===== config.mk =====
export PLATFORM = asap7
export DESIGN_NAME = asynch_fifo_rd_ctrl_flat
export DESIGN_NICKNAME = d
export VERILOG_FILES = /design/src/rtl/asynch_fifo_pkg.sv /design/src/rtl/asynch_fifo_rd_ctrl_if.sv /design/src/rtl/asynch_fifo_gray2bin.sv /design/src/rtl/asynch_fifo_rd_ctrl.sv /design/src/flat_wrapper.sv
export SDC_FILE = /design/constraint.sdc
export NUM_CORES = 1
export LEC_CHECK = 0
export ABC_AREA = 1
export BUFFER_PORTS_ARGS = -buffer_cell BUFx2_ASAP7_75t_R
export CAP_MARGIN = 20
export CORE_MARGIN = 2
export CORE_UTILIZATION = 45
export CORNER = TC
export DETAILED_ROUTE_END_ITERATION = 16
export GPL_TIMING_DRIVEN = 0
export PLACE_DENSITY = 0.72
export SLEW_MARGIN = 10
export SYNTH_ARGS = -nofsm -noshare
export SYNTH_HDL_FRONTEND = slang
export SYNTH_SLANG_ARGS = --single-unit

===== constraint.sdc =====
# times in ps, capacitances in fF
create_clock -name rclk -period 408 [get_ports rclk]
set_input_delay 40.8 -clock rclk [delete_from_list [all_inputs] [get_ports rclk]]
set_output_delay 40.8 -clock rclk [all_outputs]
set_load 1 [all_outputs]

===== src/rtl/asynch_fifo_pkg.sv =====
// ============================================================================
// Module      : asynch_fifo_pkg
// Description : Shared types and helpers for the asynchronous FIFO controllers.
//               Includes Gray/binary conversion and the read-side FWFT state
//               encoding.
// Revision    : 1.0 - initial release
// ============================================================================
`default_nettype none

package asynch_fifo_pkg;

    localparam int c_RD_FSM_W = 2;

    typedef enum logic [c_RD_FSM_W-1:0] {
        ST_IDLE  = 2'd0,
        ST_FETCH = 2'd1,
        ST_VALID = 2'd2
    } rd_state_t;

    // Pointers carry one extra wrap bit above the RAM address.
    function automatic int PTR_W(input int addr_w);
        return addr_w + 1;
    endfunction

    function automatic logic [31:0] bin2gray(input logic [31:0] bin);
        return bin ^ (bin >> 1);
    endfunction

    function automatic logic [31:0] gray2bin(input logic [31:0] gray);
        logic [31:0] bin;
        bin[31] = gray[31];
        for (int i = 30; i >= 0; i--) begin
            bin[i] = bin[i+1] ^ gray[i];
        end
        return bin;
    endfunction

endpackage

`default_nettype wire


===== src/rtl/asynch_fifo_rd_ctrl_if.sv =====
// ============================================================================
// Module      : asynch_fifo_rd_ctrl_if
// Description : Read-domain bus of the asynchronous FIFO. The master side is
//               the read controller; the slave side is the consumer/RAM.
//               rvalid exists only when ASYNCH_FIFO_RD_FWFT_EN is defined.
// Revision    : 1.0 - initial release
// ============================================================================
`default_nettype none

interface asynch_fifo_rd_ctrl_if
    import asynch_fifo_pkg::*;
#(
    parameter int ADDR_W = 3
);
    localparam int c_PTR_W = PTR_W(ADDR_W);

    logic               rinc;
    logic [c_PTR_W-1:0] rq2_gray_wptr;
    logic [ADDR_W-1:0]  raddr;
    logic               rmem_en;
    logic [c_PTR_W-1:0] gray_rd_ptr;
    logic               rempty;
    logic               raempty;
    logic [c_PTR_W-1:0] rcount;
    logic               runderflow;

`ifdef ASYNCH_FIFO_RD_FWFT_EN
    logic               rvalid;

    modport master (
        input  rinc, rq2_gray_wptr,
        output raddr, rmem_en, gray_rd_ptr, rempty, raempty, rcount,
               runderflow, rvalid
    );

    modport slave (
        output rinc, rq2_gray_wptr,
        input  raddr, rmem_en, gray_rd_ptr, rempty, raempty, rcount,
               runderflow, rvalid
    );
`else
    modport master (
        input  rinc, rq2_gray_wptr,
        output raddr, rmem_en, gray_rd_ptr, rempty, raempty, rcount,
               runderflow
    );

    modport slave (
        output rinc, rq2_gray_wptr,
        input  raddr, rmem_en, gray_rd_ptr, rempty, raempty, rcount,
               runderflow
    );
`endif

endinterface

`default_nettype wire


===== src/rtl/asynch_fifo_gray2bin.sv =====
// ============================================================================
// Module      : asynch_fifo_gray2bin
// Description : Combinational Gray-to-binary converter (XOR prefix from MSB).
//               Shared by the read- and write-side controllers.
// Revision    : 1.0 - initial release
// ============================================================================
`default_nettype none

module asynch_fifo_gray2bin #(
    parameter int WIDTH = 4
) (
    input  wire logic [WIDTH-1:0] i_gray,
    output logic      [WIDTH-1:0] o_bin
);

    // Each binary bit is the parity of all Gray bits at or above it.
    generate
        for (genvar i = 0; i < WIDTH; i++) begin : g_bit
            assign o_bin[i] = ^i_gray[WIDTH-1:i];
        end
    endgenerate

endmodule

`default_nettype wire


===== src/rtl/asynch_fifo_rd_ctrl.sv =====
// ============================================================================
// Module      : asynch_fifo_rd_ctrl
// Description : Read-domain controller of the asynchronous FIFO: read
//               pointers, RAM read port control, empty/almost-empty flags,
//               fill count and sticky underflow. Defining
//               ASYNCH_FIFO_RD_FWFT_EN selects first-word-fall-through mode.
// Revision    : 1.0 - initial release
// ============================================================================
`default_nettype none

module asynch_fifo_rd_ctrl
    import asynch_fifo_pkg::*;
#(
    parameter int ADDR_W    = 3,
    parameter int AE_THRESH = 1
) (
    input  wire                   rclk,
    input  wire                   rrst,
    asynch_fifo_rd_ctrl_if.master bus
);

    localparam int                 c_PTR_W = PTR_W(ADDR_W);
    localparam logic [c_PTR_W-1:0] c_AE    = c_PTR_W'(AE_THRESH);

    logic [c_PTR_W-1:0] r_bin;
    logic [c_PTR_W-1:0] r_gray;
    logic [c_PTR_W-1:0] r_count;
    logic               r_empty_int;
    logic               r_aempty;
    logic               r_underflow;

    logic [c_PTR_W-1:0] w_wbin;
    logic [c_PTR_W-1:0] w_rnext;
    logic [c_PTR_W-1:0] w_rgnext;
    logic [c_PTR_W-1:0] w_count;
    logic               w_pop;
    logic               w_uf_evt;

    asynch_fifo_gray2bin #(
        .WIDTH (c_PTR_W)
    ) u_wptr_g2b (
        .i_gray (bus.rq2_gray_wptr),
        .o_bin  (w_wbin)
    );

    assign w_rnext  = r_bin + {{(c_PTR_W-1){1'b0}}, w_pop};
    assign w_rgnext = w_rnext ^ (w_rnext >> 1);
    assign w_count  = w_wbin - w_rnext;

`ifdef ASYNCH_FIFO_RD_FWFT_EN
    rd_state_t r_state;
    logic      r_valid;
    logic      w_fetch;

    // Prefetch whenever the output holding slot is free or being consumed.
    assign w_fetch  = ~r_empty_int & (~r_valid | bus.rinc);
    assign w_pop    = w_fetch;
    assign w_uf_evt = bus.rinc & ~r_valid;

    always_ff @(posedge rclk) begin
        if (rrst) begin
            r_state <= ST_IDLE;
            r_valid <= 1'b0;
        end else begin
            r_valid <= w_fetch | (r_valid & ~bus.rinc);
            case (r_state)
                ST_IDLE: begin
                    if (w_fetch) begin
                        r_state <= ST_FETCH;
                    end
                end
                ST_FETCH, ST_VALID: begin
                    if (bus.rinc) begin
                        r_state <= w_fetch ? ST_FETCH : ST_IDLE;
                    end else begin
                        r_state <= ST_VALID;
                    end
                end
                default: r_state <= ST_IDLE;
            endcase
        end
    end

    assign bus.rempty = ~r_valid;
    assign bus.rvalid = r_valid;
`else
    assign w_pop      = bus.rinc & ~r_empty_int;
    assign w_uf_evt   = bus.rinc & r_empty_int;
    assign bus.rempty = r_empty_int;
`endif

    // Flags and count use the look-ahead pointer so a pop and a
    // synchronised write-pointer change in the same cycle both land.
    always_ff @(posedge rclk) begin
        if (rrst) begin
            r_bin       <= '0;
            r_gray      <= '0;
            r_count     <= '0;
            r_empty_int <= 1'b1;
            r_aempty    <= 1'b1;
            r_underflow <= 1'b0;
        end else begin
            r_bin       <= w_rnext;
            r_gray      <= w_rgnext;
            r_count     <= w_count;
            r_empty_int <= (w_rgnext == bus.rq2_gray_wptr);
            r_aempty    <= (w_count <= c_AE);
            r_underflow <= r_underflow | w_uf_evt;
        end
    end

    assign bus.raddr       = r_bin[ADDR_W-1:0];
    assign bus.rmem_en     = w_pop;
    assign bus.gray_rd_ptr = r_gray;
    assign bus.rcount      = r_count;
    assign bus.raempty     = r_aempty;
    assign bus.runderflow  = r_underflow;

endmodule

`default_nettype wire


===== src/flat_wrapper.sv =====
// flat-port wrapper written by rule: the top's interface ports become plain ports
module asynch_fifo_rd_ctrl_flat import asynch_fifo_pkg::*;
#(
    parameter int ADDR_W    = 3,
    parameter int AE_THRESH = 1
)
  (rclk, rrst, bus_rinc, bus_rq2_gray_wptr, bus_raddr, bus_rmem_en, bus_gray_rd_ptr, bus_rempty, bus_raempty, bus_rcount, bus_runderflow);
  asynch_fifo_rd_ctrl_if #(.ADDR_W(ADDR_W)) bus_i ();
  input  wire rclk;
  input  wire rrst;
  input wire logic [$bits(bus_i.rinc)-1:0] bus_rinc;
  input wire logic [$bits(bus_i.rq2_gray_wptr)-1:0] bus_rq2_gray_wptr;
  output wire logic [$bits(bus_i.raddr)-1:0] bus_raddr;
  output wire logic [$bits(bus_i.rmem_en)-1:0] bus_rmem_en;
  output wire logic [$bits(bus_i.gray_rd_ptr)-1:0] bus_gray_rd_ptr;
  output wire logic [$bits(bus_i.rempty)-1:0] bus_rempty;
  output wire logic [$bits(bus_i.raempty)-1:0] bus_raempty;
  output wire logic [$bits(bus_i.rcount)-1:0] bus_rcount;
  output wire logic [$bits(bus_i.runderflow)-1:0] bus_runderflow;
  assign bus_i.rinc = bus_rinc;
  assign bus_i.rq2_gray_wptr = bus_rq2_gray_wptr;
  assign bus_raddr = bus_i.raddr;
  assign bus_rmem_en = bus_i.rmem_en;
  assign bus_gray_rd_ptr = bus_i.gray_rd_ptr;
  assign bus_rempty = bus_i.rempty;
  assign bus_raempty = bus_i.raempty;
  assign bus_rcount = bus_i.rcount;
  assign bus_runderflow = bus_i.runderflow;
  asynch_fifo_rd_ctrl #(.ADDR_W(ADDR_W), .AE_THRESH(AE_THRESH)) u_core (.rclk(rclk), .rrst(rrst), .bus(bus_i));
endmodule

Yosys cells after proc, flatten, opt, wreduce, memory -nomap -nowiden:

Cells that the tools add are included.

* register bits after elaboration: 15
* input bits: 7
* output and inout bits: 15
* word-level logic and storage cells: 18

* $add $sub $neg: 2
* $lt $le $gt $ge: 1
* eq/ne operators: 1
* bitwise operators: 5
* reductions and logical operators: 3

Operators by type and width (count)
* $add A4 B1 Y4: 1
* $eq A4 B4 Y1: 1
* $le A4 B1 Y1 const B: 1
* $reduce_xor A4 Y1: 1
* $sub A4 B4 Y4: 1
* $xor A4 B3 Y4: 1
* $reduce_xor A3 Y1: 1
* $and A1 B1 Y1: 2
* $reduce_xor A2 Y1: 1
* $not A1 Y1: 1
* $or A1 B1 Y1: 1

Logic depth before layout (Yosys ltp):

Gate-level depths: netlist of the first run.

* depth in word-level cells: 5
* mapped depth: 11
* gate-level depth less buffers: 11

Hierarchy:

Synthesis of the first run repeated with hierarchy kept, for this count alone.

* cell total of the unflattened synthesis: 102
* area, all modules: 13.064 um2

Modules (own cells, without submodules)
* asynch_fifo_rd_ctrl: times used 1, cells an instance 97, area each 12.320 um2
* asynch_fifo_gray2bin: times used 1, cells an instance 5, area each 0.744 um2

Worst setup path before layout of the first run:

Ideal clock, no wire load.

* kind: register -> register
* from: register u_core.r_empty_int (netlist: u_core.bus.rempty)
* to: register u_core.r_aempty (netlist: u_core.bus.raempty)
* library setup time: 20.7 ps
* data arrival time: 304.8 ps
* path slack: 82.5 ps
* stages on the path, launching flop included: 10
* buffers on the path: 0
* clock period less this slack: 325.5 ps
* path through: DFFHQNx1 NAND2x2 NAND2x1 NAND2x1 NOR2x2 FAx1 INVx1 FAx1 AO21x1 AOI21x1

* cells in the longest elaborated chain, start to end: 5

RTL lines
* start, declared: RTL line asynch_fifo_rd_ctrl.sv:28 `logic r_empty_int;`
* start signal, assigned: RTL line asynch_fifo_rd_ctrl.sv:106 `r_empty_int <= (w_rgnext == bus.rq2_gray_wptr);`
* $not A1 Y1: RTL line asynch_fifo_rd_ctrl.sv:87 `assign w_pop = bus.rinc & ~r_empty_int;`
* $and A1 B1 Y1: RTL line asynch_fifo_rd_ctrl.sv:87
* $add A4 B1 Y4: RTL line asynch_fifo_rd_ctrl.sv:46 `assign w_rnext = r_bin + {{(c_PTR_W-1){1'b0}}, w_pop};`
* $sub A4 B4 Y4: RTL line asynch_fifo_rd_ctrl.sv:48 `assign w_count = w_wbin - w_rnext;`
* net u_core.w_count[2]: RTL line asynch_fifo_rd_ctrl.sv:35 `logic [c_PTR_W-1:0] w_count;`
* $le A4 B1 Y1: RTL line asynch_fifo_rd_ctrl.sv:107 `r_aempty <= (w_count <= c_AE);`
* end signal, assigned: RTL line asynch_fifo_rd_ctrl.sv:107
* end, declared: RTL line asynch_fifo_rd_ctrl.sv:29 `logic r_aempty;`

The timed path passes the listed nets, and every way through them passes these cells.
A chain may end at the register's enable or synchronous reset.

Worst setup path after layout of the first run:

Ends and elaborated chain as after synthesis.

==> results.cfg, run 1 <==
[die]
rows = 19
die_x_um = 9.33
die_y_um = 9.33
start_util_pct = 47.6
core_area_um2 = 26.9
ios = 22
die-area_um2 = 87.1

[placed_design]
globalplace.congestion = 0.485
post-place-ws_ps = 58.7
numPortBuffers = 21
dpl.cell_count = 164
dp_hpwl_um = 190

[min_path]
hold_class = in2reg

[setup_path]
worst-path-max-fanout = 5
critPathRequiredTime_ps = 439
critical_path.endpoint_type = register
worstPathArrival_ps = 370
startpoint_type = register
path_class = reg2reg
slowest_delay_ps = 64
crit_slowest_cell = DFFHQNx1
crit_buf_inv = 1
critPathTopFamily = simple AND/OR/NAND/NOR gates
crit_chain = NAND2x2, NAND2x1, NAND2x1, NOR2x2, FAx1, INVx1, FAx1, AO21x1, AOI21x1

[cts]
clk_pin_slew_worst_paths_ps = 26
clk_latency_ps = 42
cts_hold_buf = 0
post-cts-setup-buffers = 0
cts_tree = done
clk_path_buf_depth = 2
htreeDepth = 1
cts_resized = 0
cts_made_buffers = 3
cts_root_buf = BUFx2
clock-sinks = 14

[logic_synthesis]
yosysWarnings = 1
synth_top_cell_area_share_pct = 31.9
avgSynthCellArea_um2 = 0.122
yosys-top-cells-area = DFFHQNx1 (32%), OAI21x1 (9.1%), INVx1 (6.8%)
synth_top_cell_by_area = DFFHQNx1
seq_area_frac_synth_pct = 31.9
synth_fp_nets = 114
syn-cell-area_um2 = 12.8
synth_seq_cells = 14
synthCells = 105
ys_types = 22

[grt]
grt.overflow.total = 0
use_m3_pct = 5.99
first_global_vias = 792
use_m4_pct = 1.16
grt_use_total_pct = 3.21
grt-busiest-layer = M2
grt_max_degree = 11
use_m2_pct = 6.86
grt_pass1_wl_um = 369

[drt]
drt_iter0_drc = 14
wl_um = 208
drcViolationCount = 0
num_vias = 824
drtAntennaViolNets = 0
vias_per_cell = 4.90
wl_per_cell_um = 1.24
dr.pass1.iters = 2

[pwr]
p_per_area_mw_per_mm2 = 6400
ir_drop_mv = 3.76
power_mw = 0.101
power.leakage_nw = 13.1

[final_layout]
num_antenna_cells = 0
drive_gt1_share_pct = 40.8
layout_common_cells = BUFx2 (26), INVx1 (20), DFFHQNx1 (14)
final_common_cell = BUFx2
fin_nets = 140
finalNonFillerCells = 168
syn2layout_area_growth_pct = 23.2

[sta]
max_freq_ghz = 2.94
fin_skew_ps = 2.71
tns_ps = 0
worst_slew_pin_slew_ps = 69.3
slew_viol_final = 0
worst_slack_ps = 68.2
rsz0062_at_grt = no
finalHoldViolations = 0
period_share_pct = 83.3
setup_viol = 0
slew_headroom_pct = 78.3
post-route-min-period_ps = 340

[job]
cap_violations = 0

[run_status]
status = finished, final reports clean
## synth_stat cells, drive strengths merged
cell type and n:
XOR2 4, OA21 5, AND2 9, BUF 3, DFFHQN 14, FA 2
INV 24, NAND2 8, AO21 3, NOR3 1, AND3 3, NOR2 10
OAI21 10, NAND3 2, AOI21 7
## path summary, 6_finish.rpt
| check | endpoint | cells past startpoint | start | slack (ps) |
|---|---|---|---|---|
| max | u_core.bus.raempty | 9 | u_core.bus.rempty | 68 |
| min | u_core.r_bin[0] | 2 | rrst | 12 |
| min reg2reg | u_core.bus.runderflow | 3 | u_core.bus.runderflow | 80 |
| max reg2reg | u_core.bus.raempty | 9 | u_core.bus.rempty | 68 |
## cell families (layout without fill, tap and decap cells)
kind of cell,count (synthesis),count (layout),synth area share (%)
adders and majority gates,2,2,3.19
DFF,14,14,31.9
AOI/OAI and AO/OA,25,25,21.5
xor gates and xnor gates,4,4,5.24
buffers and inverters,27,52,10.6
and+or+nand+nor,33,33,27.6
## metrics by stage
step	cell area, um^2	hold WS (ps)	util (%)
after floorplan	12.8	38.2	-
after global placement	15.4	61.9	57.5
after detailed placement	15.4	62.6	57.5
after CTS	15.8	12.1	58.7
after global routing	15.8	11.7	58.7
final	15.8	12.2	58.7
## cell type report
| class | instances | area, um^2 |
|---|---|---|
| multi-input combinational | 64 | 7.36 |
| sequential | 14 | 4.08 |
| clock buffer | 4 | 0.335 |
| inverter | 24 | 1.12 |
| buffer | 3 | 0.233 |
| timing repair buffer | 21 | 1.53 |
| tap | 38 | 1.11 |
| fill | 157 | 11.1 |
## sequential cells by signal, indices dropped and copies added (netlist names)
| name | flops |
|---|---|
| u_core.bus.raempty | 1 |
| u_core.bus.rcount | 4 |
| u_core.r_bin | 3 |
| u_core.bus.gray_rd_ptr | 4 |
| u_core.bus.runderflow | 1 |
| u_core.bus.rempty | 1 |
## report_power, final
group / total, mW / internal, mW / leakage, nW / switching [mW]
Combinational: 0.0285 / 0.0135 / 9.60 / 0.0149
Clock: 0.0251 / 0.0120 / 0.341 / 0.0131
Sequential: 0.0473 / 0.0455 / 3.15 / 0.00179
Total: 0.101 / 0.0711 / 13.1 / 0.0298
## per-layer routing
layer	wire length, um	share of wire [%]	vias to the layer above
M7	0	0	-
M6	0	0	0
M5	10	4.8	0
M4	16	7.7	12
M3	93	45	33
M2	87	42	417
M1	-	-	362
(Power assumes the default switching activity.)
==> inputs of run 2 (changes only) <==
==> constraint.sdc (replaced) <==
# times in ps, capacitances in fF
create_clock -name rclk -period 320 [get_ports rclk]
set_input_delay 32 -clock rclk [delete_from_list [all_inputs] [get_ports rclk]]
set_output_delay 32 -clock rclk [all_outputs]
set_load 1 [all_outputs]
==> run 2 against run 1 <==
Effect of this change:
- first-iteration DRC count fell by 50%
- largest power group unchanged
- critical path depth is 1 higher
- fmax grew 9.7%
- non-clock buffer count is 7 higher
- sequential power rose by 28%
- flip-flop and latch count did not move
- critical path type unchanged
- utilization rose by 3.1 points
- via count grew 9.2%
==> results.cfg, run 2 (synthesis results as in run 1) <==
[run_status]
status = finished, final reports clean

[sta]
finalHoldViolations = 0
period_share_pct = 96.8
max_freq_ghz = 3.23
post-route-min-period_ps = 310
slew_viol_final = 0
worst_slack_ps = 10.2
worst_slew_pin_slew_ps = 54.3
fin_skew_ps = 3.49
setup_viol = 0
slew_headroom_pct = 83.0
rsz0062_at_grt = yes
hold_ws_ps = 16.6

[setup_path]
cp_num_cells = 10
r2r-end = u_core.bus.raempty
worstPathArrival_ps = 341
crit_start = u_core.bus.rempty
endpoint = u_core.bus.raempty
crit_buf_inv = 2
r2r_setup_slack_ps = 10
worst-r2r-cell-count = 10
critPathTopFamily = adder cells
critPathRequiredTime_ps = 351
crit_chain = NAND2x2, NOR2x2, INVx2, NAND2x2, NOR2x2, FAx1, INVx1, FAx1, AO21x1, AOI21x1
crit_slowest_cell = DFFHQNx1
startpoint_type = register
path_class = reg2reg
worst-path-max-fanout = 4
slowest_delay_ps = 66
r2r_start = u_core.bus.rempty
critical_path.endpoint_type = register

[final_layout]
layout_common_cells = BUFx2 (27), INVx1 (19), DFFHQNx1 (12)
final.fill_count = 159
syn2layout_area_growth_pct = 29.7
num_antenna_cells = 0
utilization_pct = 61.8
finalNonFillerCells = 175
fin_nets = 147
final_common_cell = BUFx2
drive_gt1_share_pct = 48.2

[cts]
cts_tree = done
clock-sinks = 14
clk_pin_slew_worst_paths_ps = 26
cts_made_buffers = 3
clk_path_buf_depth = 2
clk_latency_ps = 43
cts_root_buf = BUFx2
htreeDepth = 1

[drt]
drt_iter0_drc = 7
wl_per_cell_um = 1.27
dr.pass1.iters = 2
drcViolationCount = 0
num_vias = 900
vias_per_cell = 5.14
drtAntennaViolNets = 0
wl_um = 222

[placed_design]
post-place-ws_ps = -20.9
globalplace.congestion = 0.481
dp_hpwl_um = 186
numPortBuffers = 21
dpl.cell_count = 164

[grt]
first_global_vias = 818
grt_use_total_pct = 3.28
grt_pass1_wl_um = 373
grt.overflow.total = 0
grt_max_degree = 11

[die]
rows = 19
die_x_um = 9.33
die_y_um = 9.33
core_area_um2 = 26.9
start_util_pct = 47.6
die-area_um2 = 87.1
ios = 22

[pwr]
power.leakage_nw = 14.5
ir_drop_mv = 4.67
p_per_area_mw_per_mm2 = 8000

[min_path]
hold_class = in2reg
holdPathStages = 3

[job]
cap_violations = 0
## run 2: changes by cell type in the layout (fill, tap and decap cells not counted), sizes merged
cell / before / now
BUF: 28 / 35
## run 2: worst min-delay path by stage
| stage | from | to |
|---|---|---|
| floorplan | rrst | u_core.r_bin[0] |
| global placement | rrst | u_core.r_bin[0] |
| detailed placement | rrst | u_core.r_bin[0] |
| CTS | rrst | u_core.r_bin[0] |
| global route | rrst | u_core.r_bin[0] |
| finish | rrst | u_core.r_bin[0] |
## run 2: power breakdown
part	switching (mW)	internal [mW]	total [mW]	leakage [nW]
combinational	0.0200	0.0197	0.0397	10.9
clock	0.0172	0.0153	0.0325	0.341
sequential	0.00242	0.0582	0.0606	3.25
total	0.0396	0.0932	0.133	14.5
## run 2: metal layers
metal | track usage (%) | routed length (um) | vias up
M7 | 0 | 0 | -
M5 | 1.50 | 9 | 0
M6 | 0 | 0 | 0
M4 | 1.39 | 15 | 12
M2 | 7.19 | 93 | 478
M3 | 5.99 | 103 | 36
M1 | - | - | 374
## run 2: cell type report
| class | count | area [um^2] | share of cell area (%) |
|---|---|---|---|
| repair buffers | 28 | 2.13 | 12.8 |
| flip-flops and latches | 14 | 4.11 | 24.8 |
| clock buffers | 4 | 0.335 | 2.02 |
| multi-input cells | 64 | 7.55 | 45.5 |
| plain buffers | 3 | 0.233 | 1.40 |
| well taps | 38 | 1.11 | 6.67 |
| inverters | 24 | 1.14 | 6.85 |
## run 2: through the flow
step                total power, mW  TNS (ps)  instance area, um^2
finish                        0.133         0                 16.6
global route                  0.138     -6.47                 16.6
CTS                           0.132         0                 16.1
detailed placement           0.0997     -25.2                 15.5
global placement             0.0994     -21.5                 15.5
floorplan                    0.0900         0                 12.9
## run 2: what timing repair did
item,in CTS,in global routing
hold buffers,0,1
endpoints found under the hold margin,0,1
pin swaps,4,4
setup buffers,3,3
cloned,0,0
setup endpoints to repair,2,1
gates resized for setup,1,5
## run 2: worst register-to-register path: stages, from the launching register on
cell      delay, ps
DFFHQNx1         66
NAND2x2          24
NOR2x2           22
INVx2            13
NAND2x2          15
NOR2x2           14
FAx1             22
INVx1            18
FAx1             59
AO21x1           32
AOI21x1          13
